## src/rtl/kuznechik_l_transform_iter.sv

```systemverilog
// Iterative Kuznechik linear transform L = R^R_STEPS: one R-step per clock, valid/ready on both sides.
// Optional inverse direction (L^-1) enabled by defining KUZ_L_INVERSE_EN.
module kuznechik_l_transform_iter #(
  parameter int         R_STEPS = 16,
  parameter logic [7:0] GF_POLY = 8'hC3
) (
  input  logic         clk,
  input  logic         rst_n,
  input  logic         in_valid,
  output logic         in_ready,
  input  logic [127:0] in_data,
`ifdef KUZ_L_INVERSE_EN
  input  logic         inv,
`endif
  output logic         out_valid,
  input  logic         out_ready,
  output logic [127:0] out_data,
  output logic         busy
);

  localparam int            CW        = $clog2(R_STEPS) + 1;
  localparam logic [CW-1:0] LAST_STEP = CW'(R_STEPS - 1);
  // Multiplier for byte a_i sits at bits [8*i +: 8]; a15 is the most significant byte.
  localparam logic [127:0]  L_COEF    = {8'd148, 8'd32, 8'd133, 8'd16, 8'd194, 8'd192, 8'd1, 8'd251,
                                         8'd1, 8'd192, 8'd194, 8'd16, 8'd133, 8'd32, 8'd148, 8'd1};

  typedef enum logic [1:0] {IDLE, RUN, DONE} state_t;

  state_t        state_reg, state_next;
  logic [CW-1:0] cnt_reg, cnt_next;
  logic [127:0]  st_reg, st_next;
  logic [127:0]  out_data_reg, out_data_next;
  logic          out_valid_reg, out_valid_next;
  logic [127:0]  l_arg;
  logic [127:0]  step_data;
  logic [7:0]    prod [16];
  logic [7:0]    l_sum;

  function automatic logic [7:0] gf_mul(input logic [7:0] a, input logic [7:0] k);
    logic [7:0] acc;
    logic [7:0] sh;
    acc = '0;
    sh  = a;
    for (int b = 0; b < 8; b++) begin
      if (k[b]) acc = acc ^ sh;
      sh = sh[7] ? ({sh[6:0], 1'b0} ^ GF_POLY) : {sh[6:0], 1'b0};
    end
    return acc;
  endfunction

`ifdef KUZ_L_INVERSE_EN
  logic inv_reg, inv_next;
  // The inverse step feeds l() the bytes rotated left by one (a14..a0, a15).
  assign l_arg     = inv_reg ? {st_reg[119:0], st_reg[127:120]} : st_reg;
  assign step_data = inv_reg ? {st_reg[119:0], l_sum} : {l_sum, st_reg[127:8]};
`else
  assign l_arg     = st_reg;
  assign step_data = {l_sum, st_reg[127:8]};
`endif

  genvar gi;
  generate
    for (gi = 0; gi < 16; gi++) begin : g_mul
      assign prod[gi] = gf_mul(l_arg[8*gi +: 8], L_COEF[8*gi +: 8]);
    end
  endgenerate

  always_comb begin
    l_sum = '0;
    for (int i = 0; i < 16; i++) l_sum = l_sum ^ prod[i];
  end

  always_comb begin
    state_next     = state_reg;
    cnt_next       = cnt_reg;
    st_next        = st_reg;
    out_data_next  = out_data_reg;
    out_valid_next = out_valid_reg;
`ifdef KUZ_L_INVERSE_EN
    inv_next       = inv_reg;
`endif
    case (state_reg)
      IDLE: begin
        if (in_valid) begin
          st_next    = in_data;
          cnt_next   = '0;
`ifdef KUZ_L_INVERSE_EN
          inv_next   = inv;
`endif
          state_next = RUN;
        end
      end
      RUN: begin
        st_next  = step_data;
        cnt_next = cnt_reg + 1'b1;
        if (cnt_reg == LAST_STEP) begin
          out_data_next  = step_data;
          out_valid_next = 1'b1;
          state_next     = DONE;
        end
      end
      DONE: begin
        // Returning to IDLE costs a cycle, so no accept can coincide with the hand-off.
        if (out_ready) begin
          out_valid_next = 1'b0;
          state_next     = IDLE;
        end
      end
      default: state_next = IDLE;
    endcase
  end

  always_ff @(posedge clk) begin
    if (!rst_n) begin
      state_reg     <= IDLE;
      cnt_reg       <= '0;
      st_reg        <= '0;
      out_data_reg  <= '0;
      out_valid_reg <= 1'b0;
`ifdef KUZ_L_INVERSE_EN
      inv_reg       <= 1'b0;
`endif
    end else begin
      state_reg     <= state_next;
      cnt_reg       <= cnt_next;
      st_reg        <= st_next;
      out_data_reg  <= out_data_next;
      out_valid_reg <= out_valid_next;
`ifdef KUZ_L_INVERSE_EN
      inv_reg       <= inv_next;
`endif
    end
  end

  assign in_ready  = (state_reg == IDLE);
  assign busy      = (state_reg != IDLE);
  assign out_valid = out_valid_reg;
  assign out_data  = out_data_reg;

endmodule

```

## config.mk

```make
export PLATFORM = ihp-sg13g2
export DESIGN_NAME = kuznechik_l_transform_iter
export DESIGN_NICKNAME = d
export VERILOG_FILES = /design/src/rtl/kuznechik_l_transform_iter.sv
export SDC_FILE = /design/constraint.sdc
export NUM_CORES = 1
export LEC_CHECK = 0
export BUFFER_PORTS_ARGS = -buffer_cell sg13g2_buf_2
export CORE_MARGIN = 20
export CORE_UTILIZATION = 57
export CTS_CLUSTER_SIZE = 6
export DETAILED_ROUTE_END_ITERATION = 7
export PLACE_DENSITY = 0.86
export SLEW_MARGIN = 15
export SYNTH_ARGS = -nofsm -noshare
export SYNTH_HDL_FRONTEND = slang
export SYNTH_SLANG_ARGS = --single-unit
```

## constraint.sdc

```tcl
create_clock -name clk -period 1.66 [get_ports clk]
set_input_delay 0.332 -clock clk [delete_from_list [all_inputs] [get_ports clk]]
set_output_delay 0.332 -clock clk [all_outputs]
set_load 0.1 [all_outputs]
```

==> results.yml, run 1 <==
routing:
  post_drt_via_cell_ratio: 6.148
  drc_errors: 0
  wire_per_inst_um: 31.43
  dr.pass1.iters: 5
  drtIter0Drc: 1445
  wirelength_mm: 77.16
  num_vias: 15090
  drt.antenna.violating_nets: 0
sta:
  rsz0062_at_grt: "true"
  fin_skew_ns: 0.009678
  tightest_slew_ns: 0.2912
  slew_violations: 0
  whs_ns: 0.2070
  fin_crit_sh_pct: 117.6
  drv_fanout: 0
  slew_headroom_pct: 88.39
  finalSetupViolCount: 15
  final.min_clock_period_ns: 1.952
  fmax_ghz: 0.5123
  setup_ws_ns: -0.2919
  hold_viol: 0
synth:
  synth_seq_area_share_pct: 49.32
  synth_top_area_cell: "dfrbpq_1"
  synth_seq_cells: 264
  yosys.cell_types.count: 24
  yosysWarnings: 1
  synth_top_area_share_pct: 49.32
  syn_avg_cell_area_sq_um: 15.36
  synth_area_leaders: "dfrbpq_1 (49%), nand2_1 (14%), a21oi_1 (13%), xnor2_1 (12%), nor2_1 (3.5%)"
  synthCells: 1707
  syn_area_sq_um: 26220
finish:
  fill_cells: 1772
  diodes: 0
  finalNonFillerCells: 2455
  finalNetCount: 2585
  area_delta_synth_final_pct: 31.15
  drive_gt1_share_pct: 16.82
  layout_commonest_cell: "nand2_1"
  layout_common_cells: "nand2_1 (498), a21oi_1 (365), buf_2 (301), tiehi (264), buf_1 (251)"
status:
  violations: "negative setup slack"
  outcome: "finished, violations left"
setup_path:
  worstPathCellList: "xor2_1, buf_2, xnor2_1, xnor2_1, xnor2_1, xnor2_1, xnor2_1, xnor2_1, xnor2_1, a221oi_1"
  cp-end-kind: "register"
  start_kind: "register"
  path_buf_inv: 1
  worstSetupPathType: "reg -> reg"
  cpLargestDelayFamily: "XOR/XNOR gates"
  slowest_stage: "xnor2_1"
  crit_arrival_ns: 2.13
  crit_fanout: 2
  cpPeakStageDelay_ns: 0.22
  worstPathRequired_ns: 1.84
  worst_path_most_repeated_cell: "xnor2_1"
global_route:
  grt_pass1_vias: 14120
  antenna_found_initial: 0
  grt-ovfl-total: 0
  grt_max_degree: 9
  grtUsageTotal_pct: 14.78
  grt_pass1_wl_mm: 109.0
clock_network:
  cts_num_sinks: 264
  htreeDepth: 3
  clkSlewWorstSetupHoldPaths_ns: 0.03
  cts_tree: "built"
  cts-buffers-inserted: 53
  clockBufferDepth: 3
  clock_latency_ns: 0.32
  cts-root-buf: "buf_8"
min_path:
  hold_path_class: "in -> reg"
pwr:
  p_sw_mw: 5.043
  swShare_pct: 24.59
  finalPower_mw: 20.51
  p_per_area_nw_per_um2: 596.2
  clkPwrFrac_pct: 32.8
  power_leakage_nw: 960.9
  p_int_mw: 15.46
  pwr-share-seq_pct: 44.9
  comb_power_share_pct: 22.3
  ir_drop_mv: 13.10
die:
  die_x_um: 254.5
  die_h_um: 254.5
  well_tap_count: 0
  io_pins: 263
  initial_core_util_pct: 57.87
  core-area_sq_um: 45320
  num_rows: 56
  die-area_sq_um: 64770
placed_design:
  hpwlAfterDp_mm: 56.31
  dp.cells: 2354
  io_buffers: 262
  place_congestion: 0.5800
flow_run:
  maxCapViolations: 0
## repair_timing
item	CTS	global route
gates cloned	0	0
gates resized for setup	15	23
pin swaps	41	64
setup buffers	19	26
hold buffers	0	0
endpoints found under the setup margin	16	58
## cells in the mapped netlist (all sizes together)
library cell	instances
dlygate4sd1	1
inv	5
nand2b	1
nor3	1
o21ai	24
buf	153
nor2b	1
tiehi	1
xnor2	212
nand3b	2
a22oi	2
a221oi	6
dfrbpq	264
nor2	127
and3	1
a21oi	366
nand2	498
xor2	28
nand3	3
and2	11
## logic make-up after synthesis
kind of cell           share of synthesized area (%)
XOR/XNOR                                       13.28
AND/OR/NAND/NOR                                18.03
buffers and inverters                          5.431
other                                        0.02768
flip-flops                                     49.32
AO/OA/AOI/OAI                                  13.91
## path summary, 6_finish.rpt
check / from / endpoint / slack [ns] / depth (start not counted)
worst max-delay path: l_arg[55]$_SDFFE_PN0P_ / l_arg[126]$_SDFFE_PN0P_ / -0.29 / 10
worst min-delay path: rst_n / out_valid$_SDFFE_PN0P_ / 0.21 / 2
worst max register to register: l_arg[55]$_SDFFE_PN0P_ / l_arg[126]$_SDFFE_PN0P_ / -0.29 / 10
worst min register to register: out_data[5]$_SDFFE_PN0P_ / out_data[5]$_SDFFE_PN0P_ / 0.30 / 2
## per-stage QoR
stage	util [%]	TNS, ns	instance area (sq um)	setup WS, ns
global placement	69.49	0	31490	0.04771
detailed placement	69.54	-0.8023	31510	-0.1203
global route	75.89	-3.046	34390	-0.3660
floorplan	-	0	28140	0.1473
CTS	75.26	-0.01806	34110	-0.01678
finish	75.89	-1.658	34390	-0.2919
## routing by layer
| layer | wire length, um | share of wire [%] | vias to the layer above | GRT usage (%) |
|---|---|---|---|---|
| Metal5 | 134 | 0.17 | - | 0 |
| Metal4 | 9509 | 12 | 19 | 2.293 |
| Metal3 | 31290 | 41 | 1145 | 21.14 |
| Metal2 | 36230 | 47 | 6984 | 37.81 |
| Metal1 | - | - | 6946 | - |
## layout make-up
| type | count | area, sq um | share of cell area (%) |
|---|---|---|---|
| repair buffers | 582 | 5215 | 15.16 |
| clock buffers | 57 | 2390 | 6.948 |
| flip-flops and latches | 264 | 12970 | 37.72 |
| tie cells | 264 | 1916 | 5.571 |
| inverters | 5 | 27.22 | 0.07913 |
| multi-input cells | 1283 | 11870 | 34.52 |
## power groups by stage
stage | clock network (mW) | logic [mW] | registers (mW)
after floorplan | 0 | 3.08 | 9.15
after global placement | 0 | 3.86 | 9.24
after detailed placement | 0 | 4.06 | 9.25
after CTS | 6.66 | 4.22 | 9.19
after global routing | 6.92 | 4.87 | 9.22
final | 6.72 | 4.57 | 9.21
Power figures use the tool's default switching activity.
==> run 2: changes to the inputs <==
CORE_ASPECT_RATIO = 1.25   (was unset)
CORE_UTILIZATION = 50   (was 57)
PLACE_DENSITY = 0.77   (was 0.86)
==> results.yml, run 2 (synthesized netlist as in run 1, its figures left out) <==
global_route:
  grt_pass1_wl_mm: 101.4
  grt_util_metal3_pct: 18.61
  grt_pass1_vias: 13680
  grt.busiest_layer: "Metal2"
  grtUsageTotal_pct: 12.23
  grt-ovfl-total: 0
  use_metal2_pct: 31.37
  grt_max_degree: 9
  antenna_found_initial: 0
  grtUsagemetal4_pct: 0.3895
clock_network:
  clockBufferDepth: 3
  cts_tree: "built"
  ctsHoldBuffers: 0
  clkSlewWorstSetupHoldPaths_ns: 0.02
  clock_latency_ns: 0.32
  htreeDepth: 3
  cts-buffers-inserted: 53
  cts-root-buf: "buf_8"
  cts_num_sinks: 264
die:
  core-area_sq_um: 51790
  well_tap_count: 0
  io_pins: 263
  die-area_sq_um: 72480
  die_h_um: 296.0
  initial_core_util_pct: 50.64
  die_x_um: 244.8
  num_rows: 67
sta:
  rsz0062_at_grt: "true"
  setup_ws_ns: -0.05814
  tightest_slew_ns: 0.2607
  finalSetupViolCount: 6
  drv_fanout: 0
  fin_skew_ns: 0.007406
  fin_crit_sh_pct: 103.5
  final.min_clock_period_ns: 1.718
  fmax_ghz: 0.5820
  hold_viol: 0
  slew_headroom_pct: 89.60
  slew_violations: 0
setup_path:
  path_buf_inv: 0
  start_kind: "register"
  crit_arrival_ns: 1.91
  cp-end-kind: "register"
  worstSetupPathType: "reg -> reg"
  worstPathRequired_ns: 1.85
  worst_path_most_repeated_cell: "xnor2_1"
  cpPeakStageDelay_ns: 0.21
  crit_fanout: 3
  timing.rr.end: "out_data[120]$_SDFFE_PN0P_"
  worstPathCellList: "xnor2_1, xnor2_1, xor2_1, xnor2_1, xnor2_1, xnor2_1, xnor2_1, o21ai_1, and2_1"
  rrSetupSlack_ns: -0.06
  ff2ff_path_depth: 9
  r2r_start: "l_arg[46]$_SDFFE_PN0P_"
  slowest_stage: "dfrbpq_2"
  cpLargestDelayFamily: "XOR/XNOR gates"
routing:
  wire_per_inst_um: 28.30
  drtIter0Drc: 962
  drc_errors: 0
  num_vias: 13940
  wirelength_mm: 69.59
  drt.antenna.violating_nets: 0
  dr.pass1.iters: 5
  post_drt_via_cell_ratio: 5.669
finish:
  diodes: 0
  finalNetCount: 2589
  area_delta_synth_final_pct: 30.25
  multi_input_area_sq_um: 11860
  postLayoutCoreUtil_pct: 65.96
  layout_common_cells: "nand2_1 (498), a21oi_1 (366), buf_2 (295), buf_1 (275), tiehi (264)"
  seq_area_sq_um: 12970
  layout_commonest_cell: "nand2_1"
  drive_gt1_share_pct: 15.94
  fill_cells: 2581
flow_run:
  maxCapViolations: 0
pwr:
  swShare_pct: 23.71
  p_per_area_nw_per_um2: 596.0
  clkPwrFrac_pct: 32.7
  power_leakage_nw: 1309
  p_sw_mw: 4.826
  finalPower_mw: 20.36
  comb_power_share_pct: 22.1
  ir_drop_mv: 12.36
  pwr-share-seq_pct: 45.2
  p_int_mw: 15.53
placed_design:
  io_buffers: 262
  hpwlAfterDp_mm: 56.36
  detailedPlace.worstSlack_ns: -0.04352
  place_congestion: 0.5595
min_path:
  hold_path_class: "in -> reg"
  worstHoldStart: "rst_n"
  hold_depth: 2
  min_to: "out_valid$_SDFFE_PN0P_"
status:
  outcome: "finished, violations left"
  violations: "negative setup slack"
run 2: cell types whose count changed in the layout (fill, tap and decap cells not counted):
| cell | previous run | this run |
|---|---|---|
| a21oi_1 | 365 | 366 |
| a21oi_2 | 1 | 0 |
| buf_1 | 251 | 275 |
| buf_2 | 301 | 295 |
| buf_4 | 5 | 7 |
| buf_8 | 34 | 18 |
| dfrbpq_1 | 242 | 241 |
| dfrbpq_2 | 22 | 23 |
| nor2_1 | 125 | 126 |
| nor2_2 | 2 | 1 |
run 2: power by group through the flow:
| stage | Clock, mW | Sequential [mW] | Combinational, mW |
|---|---|---|---|
| floorplan | 0 | 9.15 | 3.08 |
| global placement | 0 | 9.25 | 3.91 |
| detailed placement | 0 | 9.26 | 4.03 |
| CTS | 6.67 | 9.20 | 4.12 |
| global route | 6.90 | 9.23 | 4.80 |
| finish | 6.66 | 9.21 | 4.49 |
run 2: repair_timing:
action                                  in CTS  in global routing
cloned                                       0                  0
resized for setup                            3                 22
hold endpoints to repair                     0                  0
pin swaps                                   20                 57
endpoints found under the setup margin      12                 21
setup buffers                               14                 35
run 2: metrics by stage:
step	hold WS, ns	TNS, ns	instance area (sq um)	cells
after global placement	0.2844	0	31360	2354
final	0.2038	-0.1223	34160	2459
after CTS	0.1752	-0.01709	33870	2425
after global routing	0.1697	-1.064	34160	2459
after floorplan	0.2699	0	28140	1970
after detailed placement	0.2891	-0.2601	31360	2354
run 2: worst max-delay path by stage:
| stage | depth (start not counted) | from | slack (ns) | endpoint |
|---|---|---|---|---|
| global route | 9 | l_arg[46]$_SDFFE_PN0P_ | -0.15 | out_data[120]$_SDFFE_PN0P_ |
| global placement | 9 | l_arg[92]$_SDFFE_PN0P_ | 0.07 | l_arg[121]$_SDFFE_PN0P_ |
| finish | 9 | l_arg[46]$_SDFFE_PN0P_ | -0.06 | out_data[120]$_SDFFE_PN0P_ |
| detailed placement | 9 | l_arg[92]$_SDFFE_PN0P_ | -0.04 | out_data[121]$_SDFFE_PN0P_ |
| CTS | 9 | l_arg[51]$_SDFFE_PN0P_ | -0.02 | out_data[120]$_SDFFE_PN0P_ |
| floorplan | 10 | l_arg[71]$_SDFFE_PN0P_ | 0.15 | out_data[122]$_SDFFE_PN0P_ |
run 2: final cells by class:
class / count / share of cell area [%]
Sequential cell: 264 / 37.99
Multi-Input combinational cell: 1283 / 34.73
Timing Repair Buffer: 586 / 14.60
Inverter: 5 / 0.07968
Tie cell: 264 / 5.610
Clock buffer: 57 / 6.996
run 2: per-layer routing:
| layer | share of wire, % | routed length [um] |
|---|---|---|
| Metal5 | 0.13 | 89 |
| Metal4 | 6.2 | 4294 |
| Metal3 | 43 | 29910 |
| Metal2 | 51 | 35300 |
run 2: worst reg2reg max path: stages, from the launching register on:
cell and delay, ns:
dfrbpq_2 0.21, xnor2_1 0.14, xnor2_1 0.19, xor2_1 0.20, xnor2_1 0.16, xnor2_1 0.13
xnor2_1 0.13, xnor2_1 0.14, o21ai_1 0.16, and2_1 0.14
==> run 3: changes to the inputs <==
CELL_PAD_IN_SITES_DETAIL_PLACEMENT = 1   (was unset)
CELL_PAD_IN_SITES_GLOBAL_PLACEMENT = 1   (was unset)
CORE_UTILIZATION = 45   (was 50)
PLACE_DENSITY = 0.86   (was 0.77)
==> results.yml, run 3 (synthesized netlist as in run 1, its figures left out) <==
routing:
  num_vias: 15610
  drtIter0Drc: 1456
  wirelength_mm: 92.78
  wire_per_inst_um: 37.29
  post_drt_via_cell_ratio: 6.273
  drc_errors: 0
  drt.antenna.violating_nets: 0
  dr.pass1.iters: 5
finish:
  diodes: 0
  drive_gt1_share_pct: 16.40
  fill_cells: 3963
  layout_commonest_cell: "nand2_1"
  multi_input_area_sq_um: 11870
  area_delta_synth_final_pct: 31.40
  finalNetCount: 2618
  layout_common_cells: "nand2_1 (498), a21oi_1 (366), buf_2 (300), buf_1 (292), tiehi (264)"
  seq_area_sq_um: 12980
pwr:
  power_leakage_nw: 1324
  p_per_area_nw_per_um2: 622.9
  finalPower_mw: 21.46
  ir_drop_mv: 10.81
sta:
  fmax_ghz: 0.4935
  whs_ns: 0.2033
  final.min_clock_period_ns: 2.027
  tightest_slew_ns: 0.2704
  rsz0062_at_grt: "true"
  fin_crit_sh_pct: 122.1
  slew_violations: 0
  setup_ws_ns: -0.3665
  hold_viol: 0
  slew_headroom_pct: 89.22
  fin_skew_ns: 0.01770
  drv_fanout: 0
  finalSetupViolCount: 16
  tns_ns: -3.743
min_path:
  worstHoldStart: "rst_n"
  min_to: "out_valid$_SDFFE_PN0P_"
  hold_path_class: "in -> reg"
  hold_depth: 2
global_route:
  antenna_found_initial: 0
  grt_max_degree: 9
  grt-ovfl-total: 0
  grt_pass1_wl_mm: 127.2
  grt_pass1_vias: 15330
  grtUsageTotal_pct: 14.40
die:
  num_rows: 70
  well_tap_count: 0
  die-area_sq_um: 79310
  io_pins: 263
  die_x_um: 255.9
  initial_core_util_pct: 45.98
  core-area_sq_um: 57030
  die_h_um: 309.9
clock_network:
  clockBufferDepth: 3
  clkSlewWorstSetupHoldPaths_ns: 0.03
  cts-buffers-inserted: 53
  cts_tree: "built"
  cts_num_sinks: 264
  htreeDepth: 3
  ctsHoldBuffers: 0
  cts-root-buf: "buf_8"
  clock_latency_ns: 0.34
setup_path:
  worst_path_most_repeated_cell: "xnor2_1"
  cp-end-kind: "register"
  worstPathCellList: "xnor2_1, buf_2, xnor2_1, xnor2_1, xnor2_1, xnor2_1, xnor2_1, xnor2_1, xnor2_1, a221oi_1"
  slowest_stage: "xnor2_1"
  worstSetupPathType: "reg -> reg"
  rrSetupSlack_ns: -0.37
  ff2ff_path_depth: 10
  crit_arrival_ns: 2.20
  cpLargestDelayFamily: "XOR/XNOR gates"
  timing.rr.end: "l_arg[126]$_SDFFE_PN0P_"
  cpPeakStageDelay_ns: 0.23
  path_buf_inv: 1
  cp-startpoint: "l_arg[103]$_SDFFE_PN0P_"
  worstPathRequired_ns: 1.84
  r2r_start: "l_arg[103]$_SDFFE_PN0P_"
  crit_fanout: 2
  start_kind: "register"
placed_design:
  hpwlAfterDp_mm: 63.17
  place_congestion: 0.5448
  io_buffers: 262
flow_run:
  maxCapViolations: 0
status:
  outcome: "finished, violations left"
  violations: "negative setup slack"
[run 3: per-layer routing]
metal   track usage, %  up-vias  wire (um)
Metal1               -     7016          -
Metal2           36.87     7583      45560
Metal3           20.13      997      36760
Metal4           2.618       11      10430
Metal5               0        -         25
[run 3: timing repair]
action	4_1_cts	5_1_grt
setup buffers	46	29
pin swaps	67	47
endpoints found under the setup margin	16	65
gates cloned	0	0
gates resized for setup	21	13
[run 3: metrics by stage]
stage,instances,instance area (sq um),setup WS (ns),util [%]
3_5_place_dp,2356,31430,-0.1562,55.11
3_3_place_gp,2356,31430,0.03350,55.11
2_1_floorplan,1970,28140,0.1473,-
4_1_cts,2459,34210,-0.03415,59.98
5_1_grt,2488,34460,-0.4286,60.42
6_report,2488,34460,-0.3665,60.42
[run 3: area by class of cell]
cell class | count | area share [%]
Sequential cell | 264 | 37.67
Multi-Input combinational cell | 1283 | 34.45
Timing Repair Buffer | 615 | 15.31
Clock buffer | 57 | 6.935
Tie cell | 264 | 5.561
Inverter | 5 | 0.07898
[run 3: worst max-delay path by stage]
stage                                  to  slack (ns)  cells past startpoint
2_1_floorplan  out_data[122]$_SDFFE_PN0P_        0.15                     10
3_3_place_gp      l_arg[121]$_SDFFE_PN0P_        0.03                      9
3_5_place_dp      l_arg[120]$_SDFFE_PN0P_       -0.16                      9
4_1_cts        out_data[120]$_SDFFE_PN0P_       -0.03                      9
5_1_grt           l_arg[126]$_SDFFE_PN0P_       -0.43                     10
6_report          l_arg[126]$_SDFFE_PN0P_       -0.37                     10
[run 3: report_power, final]
group / switching [mW] / internal (mW)
registers: 0.236 / 8.99
clock network: 2.34 / 4.57
logic: 3.18 / 2.15
total: 5.76 / 15.7
[run 3: worst register-to-register path: stages, from the launching register on]
cell and delay (ns):
dfrbpq_2 0.22, xnor2_1 0.13, buf_2 0.14, xnor2_1 0.17, xnor2_1 0.23, xnor2_1 0.19, xnor2_1 0.16, xnor2_1 0.13
xnor2_1 0.15, xnor2_1 0.14, a221oi_1 0.20
